===== src/rtl/otter_cu_fsm.sv =====
// Otter RV32I multicycle control FSM: sequences fetch, execute, load write-back
// and interrupt entry by driving the PC, register-file, memory and CSR enables.
//
// Ports:
//   CLK, RST              clock, synchronous active-high reset
//   opcode, func3         instruction fields, decoded in EXEC
//   intr                  level interrupt request, pre-masked by mstatus.MIE
//   PCWrite, regWrite     PC and register-file commit enables
//   memWE2                data-memory write enable
//   memRDEN1, memRDEN2    instruction / data memory read enables
//   csr_WE                CSR write enable
//   int_taken, mret_exec  interrupt-entry and MRET strobes to the CSR unit
//   rst_out               copy of RST for the PC and CSR registers

module otter_cu_fsm #(
  parameter int MEM_LAT = 1,
  parameter bit INTR_EN = 1'b1
) (
  input  logic       CLK,
  input  logic       RST,
  input  logic [6:0] opcode,
  input  logic [2:0] func3,
  input  logic       intr,
  output logic       PCWrite,
  output logic       regWrite,
  output logic       memWE2,
  output logic       memRDEN1,
  output logic       memRDEN2,
  output logic       csr_WE,
  output logic       int_taken,
  output logic       mret_exec,
  output logic       rst_out
);

  if (MEM_LAT < 1 || MEM_LAT > 15) begin : g_bad_lat
    $error("otter_cu_fsm: MEM_LAT must be in 1..15");
  end

  localparam logic [3:0] LAST = 4'(MEM_LAT - 1);

  localparam logic [6:0] OP_LOAD   = 7'b0000011;
  localparam logic [6:0] OP_STORE  = 7'b0100011;
  localparam logic [6:0] OP_BRANCH = 7'b1100011;
  localparam logic [6:0] OP_OP     = 7'b0110011;
  localparam logic [6:0] OP_IMM    = 7'b0010011;
  localparam logic [6:0] OP_LUI    = 7'b0110111;
  localparam logic [6:0] OP_AUIPC  = 7'b0010111;
  localparam logic [6:0] OP_JAL    = 7'b1101111;
  localparam logic [6:0] OP_JALR   = 7'b1100111;
  localparam logic [6:0] OP_SYSTEM = 7'b1110011;

  // 3-bit encoding leaves spare codes; any of them recovers to FETCH.
  typedef enum logic [2:0] {
    FETCH = 3'd0,
    EXEC  = 3'd1,
    WB    = 3'd2,
    INTR  = 3'd3
  } state_t;

  state_t     state, state_n;
  logic [3:0] cnt, cnt_n;
  logic       irq_go;

  // Interrupts are only taken at an instruction's commit cycle.
  assign irq_go = INTR_EN && intr;

  always_ff @(posedge CLK) begin
    if (RST) begin
      state <= FETCH;
      cnt   <= '0;
    end else begin
      state <= state_n;
      cnt   <= cnt_n;
    end
  end

  always_comb begin
    state_n   = state;
    cnt_n     = cnt;
    PCWrite   = 1'b0;
    regWrite  = 1'b0;
    memWE2    = 1'b0;
    memRDEN1  = 1'b0;
    memRDEN2  = 1'b0;
    csr_WE    = 1'b0;
    int_taken = 1'b0;
    mret_exec = 1'b0;
    rst_out   = RST;

    case (state)
      FETCH: begin
        memRDEN1 = 1'b1;
        if (cnt < LAST) begin
          cnt_n = cnt + 4'd1;
        end else begin
          cnt_n   = '0;
          state_n = EXEC;
        end
      end

      EXEC: begin
        cnt_n   = '0;
        state_n = irq_go ? INTR : FETCH;
        case (opcode)
          OP_LOAD: begin
            memRDEN2 = 1'b1;
            state_n  = WB;
          end
          OP_STORE: begin
            memWE2  = 1'b1;
            PCWrite = 1'b1;
          end
          OP_BRANCH: PCWrite = 1'b1;
          OP_OP, OP_IMM, OP_LUI,
          OP_AUIPC, OP_JAL, OP_JALR: begin
            PCWrite  = 1'b1;
            regWrite = 1'b1;
          end
          OP_SYSTEM: begin
            PCWrite = 1'b1;
            if (func3 == 3'b000) begin
              mret_exec = 1'b1;
            end else begin
              regWrite = 1'b1;
              csr_WE   = 1'b1;
            end
          end
          default: PCWrite = 1'b1;
        endcase
      end

      WB: begin
        memRDEN2 = 1'b1;
        if (cnt == LAST) begin
          regWrite = 1'b1;
          PCWrite  = 1'b1;
          cnt_n    = '0;
          state_n  = irq_go ? INTR : FETCH;
        end else begin
          cnt_n = cnt + 4'd1;
        end
      end

      INTR: begin
        int_taken = 1'b1;
        PCWrite   = 1'b1;
        cnt_n     = '0;
        state_n   = FETCH;
      end

      default: begin
        cnt_n   = '0;
        state_n = FETCH;
      end
    endcase

    // Reset aborts the cycle: nothing may commit.
    if (RST) begin
      PCWrite   = 1'b0;
      regWrite  = 1'b0;
      memWE2    = 1'b0;
      memRDEN1  = 1'b0;
      memRDEN2  = 1'b0;
      csr_WE    = 1'b0;
      int_taken = 1'b0;
      mret_exec = 1'b0;
    end
  end

endmodule

===== config.mk =====
export PLATFORM = asap7
export DESIGN_NAME = otter_cu_fsm
export DESIGN_NICKNAME = d
export VERILOG_FILES = /design/src/rtl/otter_cu_fsm.sv
export SDC_FILE = /design/constraint.sdc
export NUM_CORES = 1
export LEC_CHECK = 0
export ABC_CLOCK_PERIOD_IN_PS = 330
export BUFFER_PORTS_ARGS = -buffer_cell BUFx4_ASAP7_75t_R
export CORE_AREA = 2 2 6.1 6.3
export CORNER = BC
export CTS_CLUSTER_SIZE = 30
export DETAILED_ROUTE_END_ITERATION = 6
export DIE_AREA = 0 0 8.1 8.3
export GPL_TIMING_DRIVEN = 0
export PLACE_DENSITY_LB_ADDON = 0.25
export RECOVER_POWER = 25
export SLEW_MARGIN = 25
export SYNTH_ARGS = -nofsm -noshare
export SYNTH_HDL_FRONTEND = slang
export SYNTH_SLANG_ARGS = --single-unit

===== constraint.sdc =====
# times in ps, capacitances in fF
create_clock -name CLK -period 330 [get_ports CLK]
set_input_delay 16.5 -clock CLK [delete_from_list [all_inputs] [get_ports CLK]]
set_output_delay 16.5 -clock CLK [all_outputs]
set_load 1 [all_outputs]

===== asap7_excerpts/config.mk =====
# Some lines of asap7/config.mk
# A value set with ?= is a default, which the design's own settings replace.
export DONT_USE_CELLS          = *x1p*_ASAP7* *xp*_ASAP7*
export DONT_USE_CELLS          += SDF* ICG*
export PLACE_DENSITY ?= 0.60
export MIN_ROUTING_LAYER       ?= M2
export MIN_CLK_ROUTING_LAYER   ?= M4
export MAX_ROUTING_LAYER       ?= M7

===== asap7_excerpts/tech.lef =====
# Some lines of asap7/lef/asap7_tech_1x_201209.lef
LAYER M1
  TYPE ROUTING ;
  DIRECTION VERTICAL ;
  PITCH 0.036 ;
  WIDTH 0.018 ;
END M1
LAYER M2
  TYPE ROUTING ;
  DIRECTION HORIZONTAL ;
  WIDTH 0.018 ;
  PITCH 0.045 0.036 ;
END M2
LAYER M3
  TYPE ROUTING ;
  DIRECTION VERTICAL ;
  PITCH 0.036 ;
  WIDTH 0.018 ;
END M3
LAYER M4
  TYPE ROUTING ;
  DIRECTION HORIZONTAL ;
  PITCH 0.048 ;
  WIDTH 0.024 ;
END M4
LAYER M5
  TYPE ROUTING ;
  DIRECTION VERTICAL ;
  PITCH 0.048 ;
  WIDTH 0.024 ;
END M5
LAYER M6
  TYPE ROUTING ;
  DIRECTION HORIZONTAL ;
  PITCH 0.064 ;
  WIDTH 0.032 ;
END M6
LAYER M7
  TYPE ROUTING ;
  DIRECTION VERTICAL ;
  PITCH 0.064 ;
  WIDTH 0.032 ;
  TYPE ROUTING ;
  DIRECTION VERTICAL ;
END M7
# Some lines of asap7/lef/asap7sc7p5t_28_R_1x_220121a.lef
SITE asap7sc7p5t
  CLASS CORE ;
  SIZE 0.054 BY 0.270 ;
END asap7sc7p5t

===== asap7_excerpts/setRC.tcl =====
# Some lines of asap7/setRC.tcl
# kohm/um and fF/um, for estimates until the routed wires are extracted.
set_layer_rc -layer M2 -resistance 4.62311E-02 -capacitance 1.84542E-01
set_layer_rc -layer M3 -resistance 3.63251E-02 -capacitance 1.53955E-01
set_layer_rc -layer M4 -resistance 2.03083E-02 -capacitance 1.89434E-01
set_layer_rc -layer M5 -resistance 1.93005E-02 -capacitance 1.71593E-01
set_layer_rc -layer M6 -resistance 1.18619E-02 -capacitance 1.76146E-01
set_layer_rc -layer M7 -resistance 1.25311E-02 -capacitance 1.47030E-01
set_wire_rc -signal -resistance 3.23151E-02 -capacitance 1.73323E-01
set_wire_rc -clock -resistance 5.13971E-02 -capacitance 1.44549E-01

===== asap7_excerpts/cells.lib =====
/* Excerpt of the cell library that the flow read, with its values unchanged. Cells: for some kinds
   of gate, the type with the most total area after synthesis. It also covers part of the worst
   setup path after synthesis. Some of that path's arcs have their delay table, with only the index
   points near the path's slews and loads. Units and nominal conditions, the same in each file, are
   given once. Other cells, attributes and tables are omitted. */
/* asap7/lib/NLDM/asap7sc7p5t_AO_RVT_FF_nldm_211120.lib.gz */
library (asap7sc7p5t_AO_RVT_FF_nldm_211120) {
  delay_model : table_lookup;
  capacitive_load_unit (1,ff);
  leakage_power_unit : "1pW";
  time_unit : "1ps";
  voltage_unit : "1V";
  nom_temperature : 0;
  nom_voltage : 0.77;
  operating_conditions (PVT_0P77V_0C) {
    process : 1;
    temperature : 0;
    voltage : 0.77;
  }
  cell (AO31x2_ASAP7_75t_R) {
    area : 0.23328;
    leakage_power () {
      value : 141.733;
    }
    pin (Y) {
      direction : output;
      function : "(A1 * A2 * A3) + (B)";
    }
    pin (A1) {
      direction : input;
      capacitance : 1.23661;
    }
    pin (A2) {
      direction : input;
      capacitance : 1.15767;
    }
    pin (A3) {
      direction : input;
      capacitance : 1.1476;
    }
    pin (B) {
      direction : input;
      capacitance : 0.995971;
    }
  }
}
/* asap7/lib/NLDM/asap7sc7p5t_INVBUF_RVT_FF_nldm_220122.lib.gz */
library (asap7sc7p5t_INVBUF_RVT_FF_nldm_211120) {
  lu_table_template (delay_template_7x7_x1) {
    variable_1 : input_net_transition;
    variable_2 : total_output_net_capacitance;
  }
  cell (BUFx6f_ASAP7_75t_R) {
    area : 0.1458;
    pin (Y) {
      direction : output;
      function : "A";
      timing () {
        related_pin : "A";
        timing_sense : positive_unate;
        timing_type : combinational;
        cell_fall (delay_template_7x7_x1) {
          index_1 ("5, 10, 20");
          index_2 ("2.88, 5.76, 11.52, 23.04");
          values ( \
            "11.6621, 13.293, 16.0337, 20.8956", \
            "13.3651, 14.9841, 17.745, 22.5971", \
            "16.4406, 18.0847, 20.795, 25.6444" \
          );
        }
      }
    }
    pin (A) {
      direction : input;
      capacitance : 1.33316;
    }
  }
  cell (INVx1_ASAP7_75t_R) {
    area : 0.04374;
    leakage_power () {
      value : 32.6162;
    }
    pin (Y) {
      direction : output;
      function : "!A";
    }
    pin (A) {
      direction : input;
      capacitance : 0.683716;
    }
  }
  cell (INVx5_ASAP7_75t_R) {
    area : 0.10206;
    pin (Y) {
      direction : output;
      function : "!A";
      timing () {
        related_pin : "A";
        timing_sense : negative_unate;
        timing_type : combinational;
        cell_rise (delay_template_7x7_x1) {
          index_1 ("10, 20, 40");
          index_2 ("2.88, 5.76");
          values ( \
            "5.95016, 7.91316", \
            "7.76345, 10.3755", \
            "10.2751, 13.7184" \
          );
        }
      }
    }
    pin (A) {
      direction : input;
      capacitance : 3.22842;
    }
  }
}
/* asap7/lib/NLDM/asap7sc7p5t_OA_RVT_FF_nldm_211120.lib.gz */
library (asap7sc7p5t_OA_RVT_FF_nldm_211120) {
  cell (OAI21x1_ASAP7_75t_R) {
    area : 0.11664;
    leakage_power () {
      value : 91.5746;
    }
    pin (Y) {
      direction : output;
      function : "(!A1 * !A2) + (!B)";
    }
    pin (A1) {
      direction : input;
      capacitance : 1.23921;
    }
    pin (A2) {
      direction : input;
      capacitance : 1.07892;
    }
    pin (B) {
      direction : input;
      capacitance : 1.37889;
    }
  }
}
/* asap7/lib/NLDM/asap7sc7p5t_SIMPLE_RVT_FF_nldm_211120.lib.gz */
library (asap7sc7p5t_SIMPLE_RVT_FF_nldm_250407) {
  lu_table_template (delay_template_7x7) {
    variable_1 : input_net_transition;
    variable_2 : total_output_net_capacitance;
  }
  cell (AND2x2_ASAP7_75t_R) {
    area : 0.08748;
    cell_leakage_power : 91.3895;
    leakage_power () {
      value : 91.3895;
    }
    pin (Y) {
      direction : output;
      function : "(A * B)";
    }
    pin (A) {
      direction : input;
      capacitance : 0.565527;
    }
    pin (B) {
      direction : input;
      capacitance : 0.577011;
    }
  }
  cell (AND2x4_ASAP7_75t_R) {
    area : 0.1458;
    pin (Y) {
      direction : output;
      function : "(A * B)";
      timing () {
        related_pin : "B";
        timing_sense : positive_unate;
        timing_type : combinational;
        cell_rise (delay_template_7x7) {
          index_1 ("5, 10, 20");
          index_2 ("2.88, 5.76");
          values ( \
            "14.0492, 16.5452", \
            "15.5063, 17.9984", \
            "18.0845, 20.5913" \
          );
        }
      }
    }
    pin (A) {
      direction : input;
      capacitance : 1.12829;
    }
    pin (B) {
      direction : input;
      capacitance : 1.0873;
    }
  }
  cell (AND3x2_ASAP7_75t_R) {
    area : 0.10206;
    pin (Y) {
      direction : output;
      function : "(A * B * C)";
      timing () {
        related_pin : "B";
        timing_sense : positive_unate;
        timing_type : combinational;
        cell_rise (delay_template_7x7) {
          index_1 ("5, 10, 20, 40");
          index_2 ("1.44, 2.88");
          values ( \
            "20.4906, 23.4198", \
            "21.4611, 24.3906", \
            "23.4622, 26.3911", \
            "26.777, 29.763" \
          );
        }
      }
    }
    pin (A) {
      direction : input;
      capacitance : 0.654126;
    }
    pin (B) {
      direction : input;
      capacitance : 0.612335;
    }
    pin (C) {
      direction : input;
      capacitance : 0.645518;
    }
  }
}
/* asap7/lib/NLDM/asap7sc7p5t_SEQ_RVT_FF_nldm_220123.lib */
library (asap7sc7p5t_SEQ_RVT_FF_nldm_220123) {
  lu_table_template (delay_template_7x7) {
    variable_1 : input_net_transition;
    variable_2 : total_output_net_capacitance;
  }
  cell (DFFHQNx1_ASAP7_75t_R) {
    area : 0.2916;
    leakage_power () {
      value : 150.698;
    }
    pin (QN) {
      direction : output;
      function : "IQN";
      timing () {
        related_pin : "CLK";
        timing_sense : non_unate;
        timing_type : rising_edge;
        cell_fall (delay_template_7x7) {
          index_1 ("5, 10");
          index_2 ("0.72, 1.44");
          values ( \
            "32.221, 35.789", \
            "33.746, 37.3171" \
          );
        }
      }
    }
    pin (CLK) {
      direction : input;
      capacitance : 0.52201;
    }
    pin (D) {
      direction : input;
      capacitance : 0.62135;
    }
    ff (IQN,IQNN) {
      clocked_on : "CLK";
      next_state : "!D";
    }
  }
}

======== Use of the excerpt's cells after synthesis ========
cells by type
  library cell                   count  area (um^2)
  DFFHQNx1                       6      1.750
  AND2x2                         6      0.525
  AO31x2                         2      0.467
  INVx1                          8      0.350
  OAI21x1                        3      0.350
  AND2x4                         2      0.292
  AND3x2                         2      0.204
  BUFx6f                         1      0.146
  INVx5                          1      0.102
  types not in the excerpt (14)  27     2.974
  all cells                      58     7.159

======== Slew, load and delay along the worst setup path after synthesis ========
No wires, ideal clock.
launch
  path kind ............................... register to output
  launch clock arrival .................... 0.0 ps
arc by arc
  library cell  timing arc  edges         input slew (ps)  fanout  output load (fF)  arc delay (ps)
  DFFHQNx1      CLK -> QN   rise -> fall  0.0              1       1.33              33.7
  BUFx6f        A -> Y      fall -> fall  16.7             7       7.97              18.1
  INVx5         A -> Y      fall -> rise  10.4             3       3.52              6.5
  AND2x4        B -> Y      rise -> rise  7.4              4       3.21              15.0
  AND5x2        E -> Y      rise -> rise  9.4              3       1.79              30.3
  AND3x2        B -> Y      rise -> rise  13.6             1       1.00              21.3
end of the path
  arrival time ............................ 124.9 ps
  data required time ...................... 313.5 ps
  setup slack ............................. 188.6 ps

==> key figures <==
Clock tree
  • Worst-Skew Late Latency: 26 ps
  • CTS root buffer: BUFx2
  • Post-CTS setup buffer count: 0
  • # clock sinks: 6
  • Clock slew seen by the registers of the worst setup and hold paths: 9 ps
  • Max Root-Sink Buffers: 2
  • Num CTS Buffers: 3
  • TritonCTS clock tree: done
  • Hold Buf Count CTS: 0
  • H-Tree Depth: 1
  • Resized Gates After CTS: 0

Critical path
  • Data arrival, critical path: 174 ps
  • WS Path Type: reg2out
  • Startpoint Class: flop
  • CP max stage cell: DFFHQNx1
  • Cells along the critical path: BUFx6f > INVx5 > AND2x4 > AND5x2 > AND3x2 > BUFx4
  • Element type at the critical path end: primary output
  • Crit Path Max Fanout: 7
  • Worst EP required: 314 ps
  • Slowest Stage Delay on Critical Path: 36 ps

Die
  • Cell row count: 15
  • Core box area: 16.2 um^2
  • Starting density of the core: 44.2%
  • Die X: 8.10 um
  • Die area: 67.2 um^2
  • Die Y-Extent: 8.30 um
  • Ports: 22

Pwr
  • Leak Pwr: 0.00644 uW
  • Sequential power share: 38.8%
  • Clock power share: 27.6%
  • Cell Pwr Density: 7380 mW/mm^2
  • Final Power: 76.7 uW
  • Psw: 21.1 uW
  • Combinational share of power: 33.5%
  • Peak VDD IR: 2.00 mV
  • Sw frac: 27.5%
  • Power Internal: 55.6 uW

Placed design
  • Setup slack at placement: 169 ps
  • HPWL Detailed: 138 um
  • IO buf count: 21
  • Placer Congestion: 0.495
  • Cell Area, Placed: 10.2 um^2

Logic synthesis
  • Complex-gate fraction of the synthesized area: 23.0%
  • Sequential-to-total area share from yosys stat: 24.4%
  • Synth warn: 1
  • Post-Syn Instances: 58
  • Synth Cell Area: 7.16 um^2
  • Syn Nets: 71
  • Adder-cell area share of the yosys netlist: 0%
  • Post-synthesis simple-gate area fraction: 38.7%
  • Flops & latches, synth: 6
  • Avg Synthesized Cell Area: 0.123 um^2
  • Post-synthesis xor/xnor area fraction: 4.48%
  • Combinational family with the most area after synthesis: simple AND/OR/NAND/NOR gates
  • Library cells used by synthesis: 23

STA
  • Final setup viols: 0
  • Max-slew headroom: 86.3%
  • Tmin final: 190 ps
  • Fin Setup TNS: 0 ps
  • RSZ-0062 raised after global routing: no
  • Setup ws final: 140 ps
  • Post-Route Skew: 0.878 ps
  • Final hold vios: 0
  • Fin. max-slew vios: 0
  • Worst slew pin tran: 44.0 ps
  • Period utilization: 57.6%
  • F_max: 5260 MHz

Finish
  • Share of cells above drive strength 1: 54.9%
  • Filler instances: 95
  • Nets@finish: 97
  • Cell area after layout: 10.4 um^2
  • # diodes: 0
  • Area growth syn-to-layout: 45.2%

Route
  • Drt drc: 0
  • First drt pass iteration count: 2
  • Post-Route WL: 149 um
  • Routed Antenna Nets: 0
  • Starting DRT DRC Count: 30
  • Via count: 560
  • DR vias/cell: 5.00
  • Routed len/inst: 1.33 um

Status
  • Status: complete, no violations

Global route
  • Vias in the first global route: 589
  • GR Util All Layers: 2.94%
  • First-pass GRT wire length: 259 um
  • Largest net degree at the start of global routing: 10
  • Total gr overflow: 0

Run
  • Max cap viols: 0

Min path
  • HP Class: in2reg
[path summary, 6_finish.rpt]
check	start	endpoint	slack [ps]	cells past startpoint
setup / recovery	state[0]	csr_WE	140	6
hold / removal	intr	state[0]	21	3
setup reg to reg	cnt[0]	cnt[2]	185	4
hold reg to reg	cnt[2]	cnt[2]	49	2
[power by group through the flow]
stage / Combinational [uW] / Clock, uW / Sequential, uW
floorplan: 15.6 / 0 / 30.4
global placement: 25.8 / 0 / 30.4
detailed placement: 25.9 / 0 / 30.4
CTS: 26.0 / 21.3 / 29.8
global route: 26.9 / 22.9 / 29.8
finish: 25.7 / 21.2 / 29.8
[critical path, delay by kind of cell (launching register included)]
family        cells  cell delay, ps
simple gates      3              67
buf+inv           3              42
flops             1              36
[final cells by class]
class	instances	area (um^2)	share of cell area (%)
multi-input combinational	41	4.74	45.6
timing repair buffer	21	2.14	20.6
sequential	6	1.75	16.8
tap	30	0.875	8.42
inverter	9	0.452	4.35
clock buffer	3	0.219	2.10
buffer	2	0.219	2.10
[sequential cells by signal, indices dropped and copies added (netlist names)]
name   count
state      2
cnt        4
[cell usage in the layout (no fill, tap or decap), types with 3 or more instances in the layout]
master / n
DFFHQNx1: 6
AND2x2: 6
NOR2x1: 3
BUFx2: 4
AND3x1: 5
INVx1: 8
OAI21x1: 3
BUFx4: 21
OR3x1: 3
[metrics by stage]
stage | utilization, % | cells | hold WS, ps
CTS | 64.2 | 112 | 20.3
global placement | 62.9 | 109 | 47.3
finish | 64.2 | 112 | 20.6
global route | 64.2 | 112 | 19.7
floorplan | - | 58 | 28.7
detailed placement | 62.9 | 109 | 48.5
[per-layer routing]
layer	track usage, %	up-vias	wire (um)
M6	0	0	0
M7	0	-	0
M5	2.24	0	17
M3	5.80	24	71
M1	-	250	-
M2	5.22	271	49
M4	1.20	15	11
[cells by family after synthesis]
kind of cell / after synthesis
simple gates: 27
compound gates: 12
buf+inv: 11
flops: 6
xor+xnor: 2
[Yosys cell counts]
library cell	count	share of area, %
AO32x2	1	1.8
NAND2x1	2	2.4
NOR2x1	3	3.7
OAI21x1	3	4.9
AND5x1	1	1.6
OR3x1	3	3.7
AOI21x1	2	3.3
DFFHQNx1	6	24
OAI22x1	1	2.0
AND2x4	2	4.1
AO31x2	2	6.5
BUFx6f	1	2.0
AND3x2	2	2.9
AND2x2	6	7.3
AND3x1	5	6.1
XOR2x2	2	4.5
AND4x1	2	2.9
OA21x2	2	2.9
AND5x2	1	4.1
BUFx2	1	1.0
INVx1	8	4.9
INVx5	1	1.4
AO32x1	1	1.6
Power figures use the tool's default switching activity.
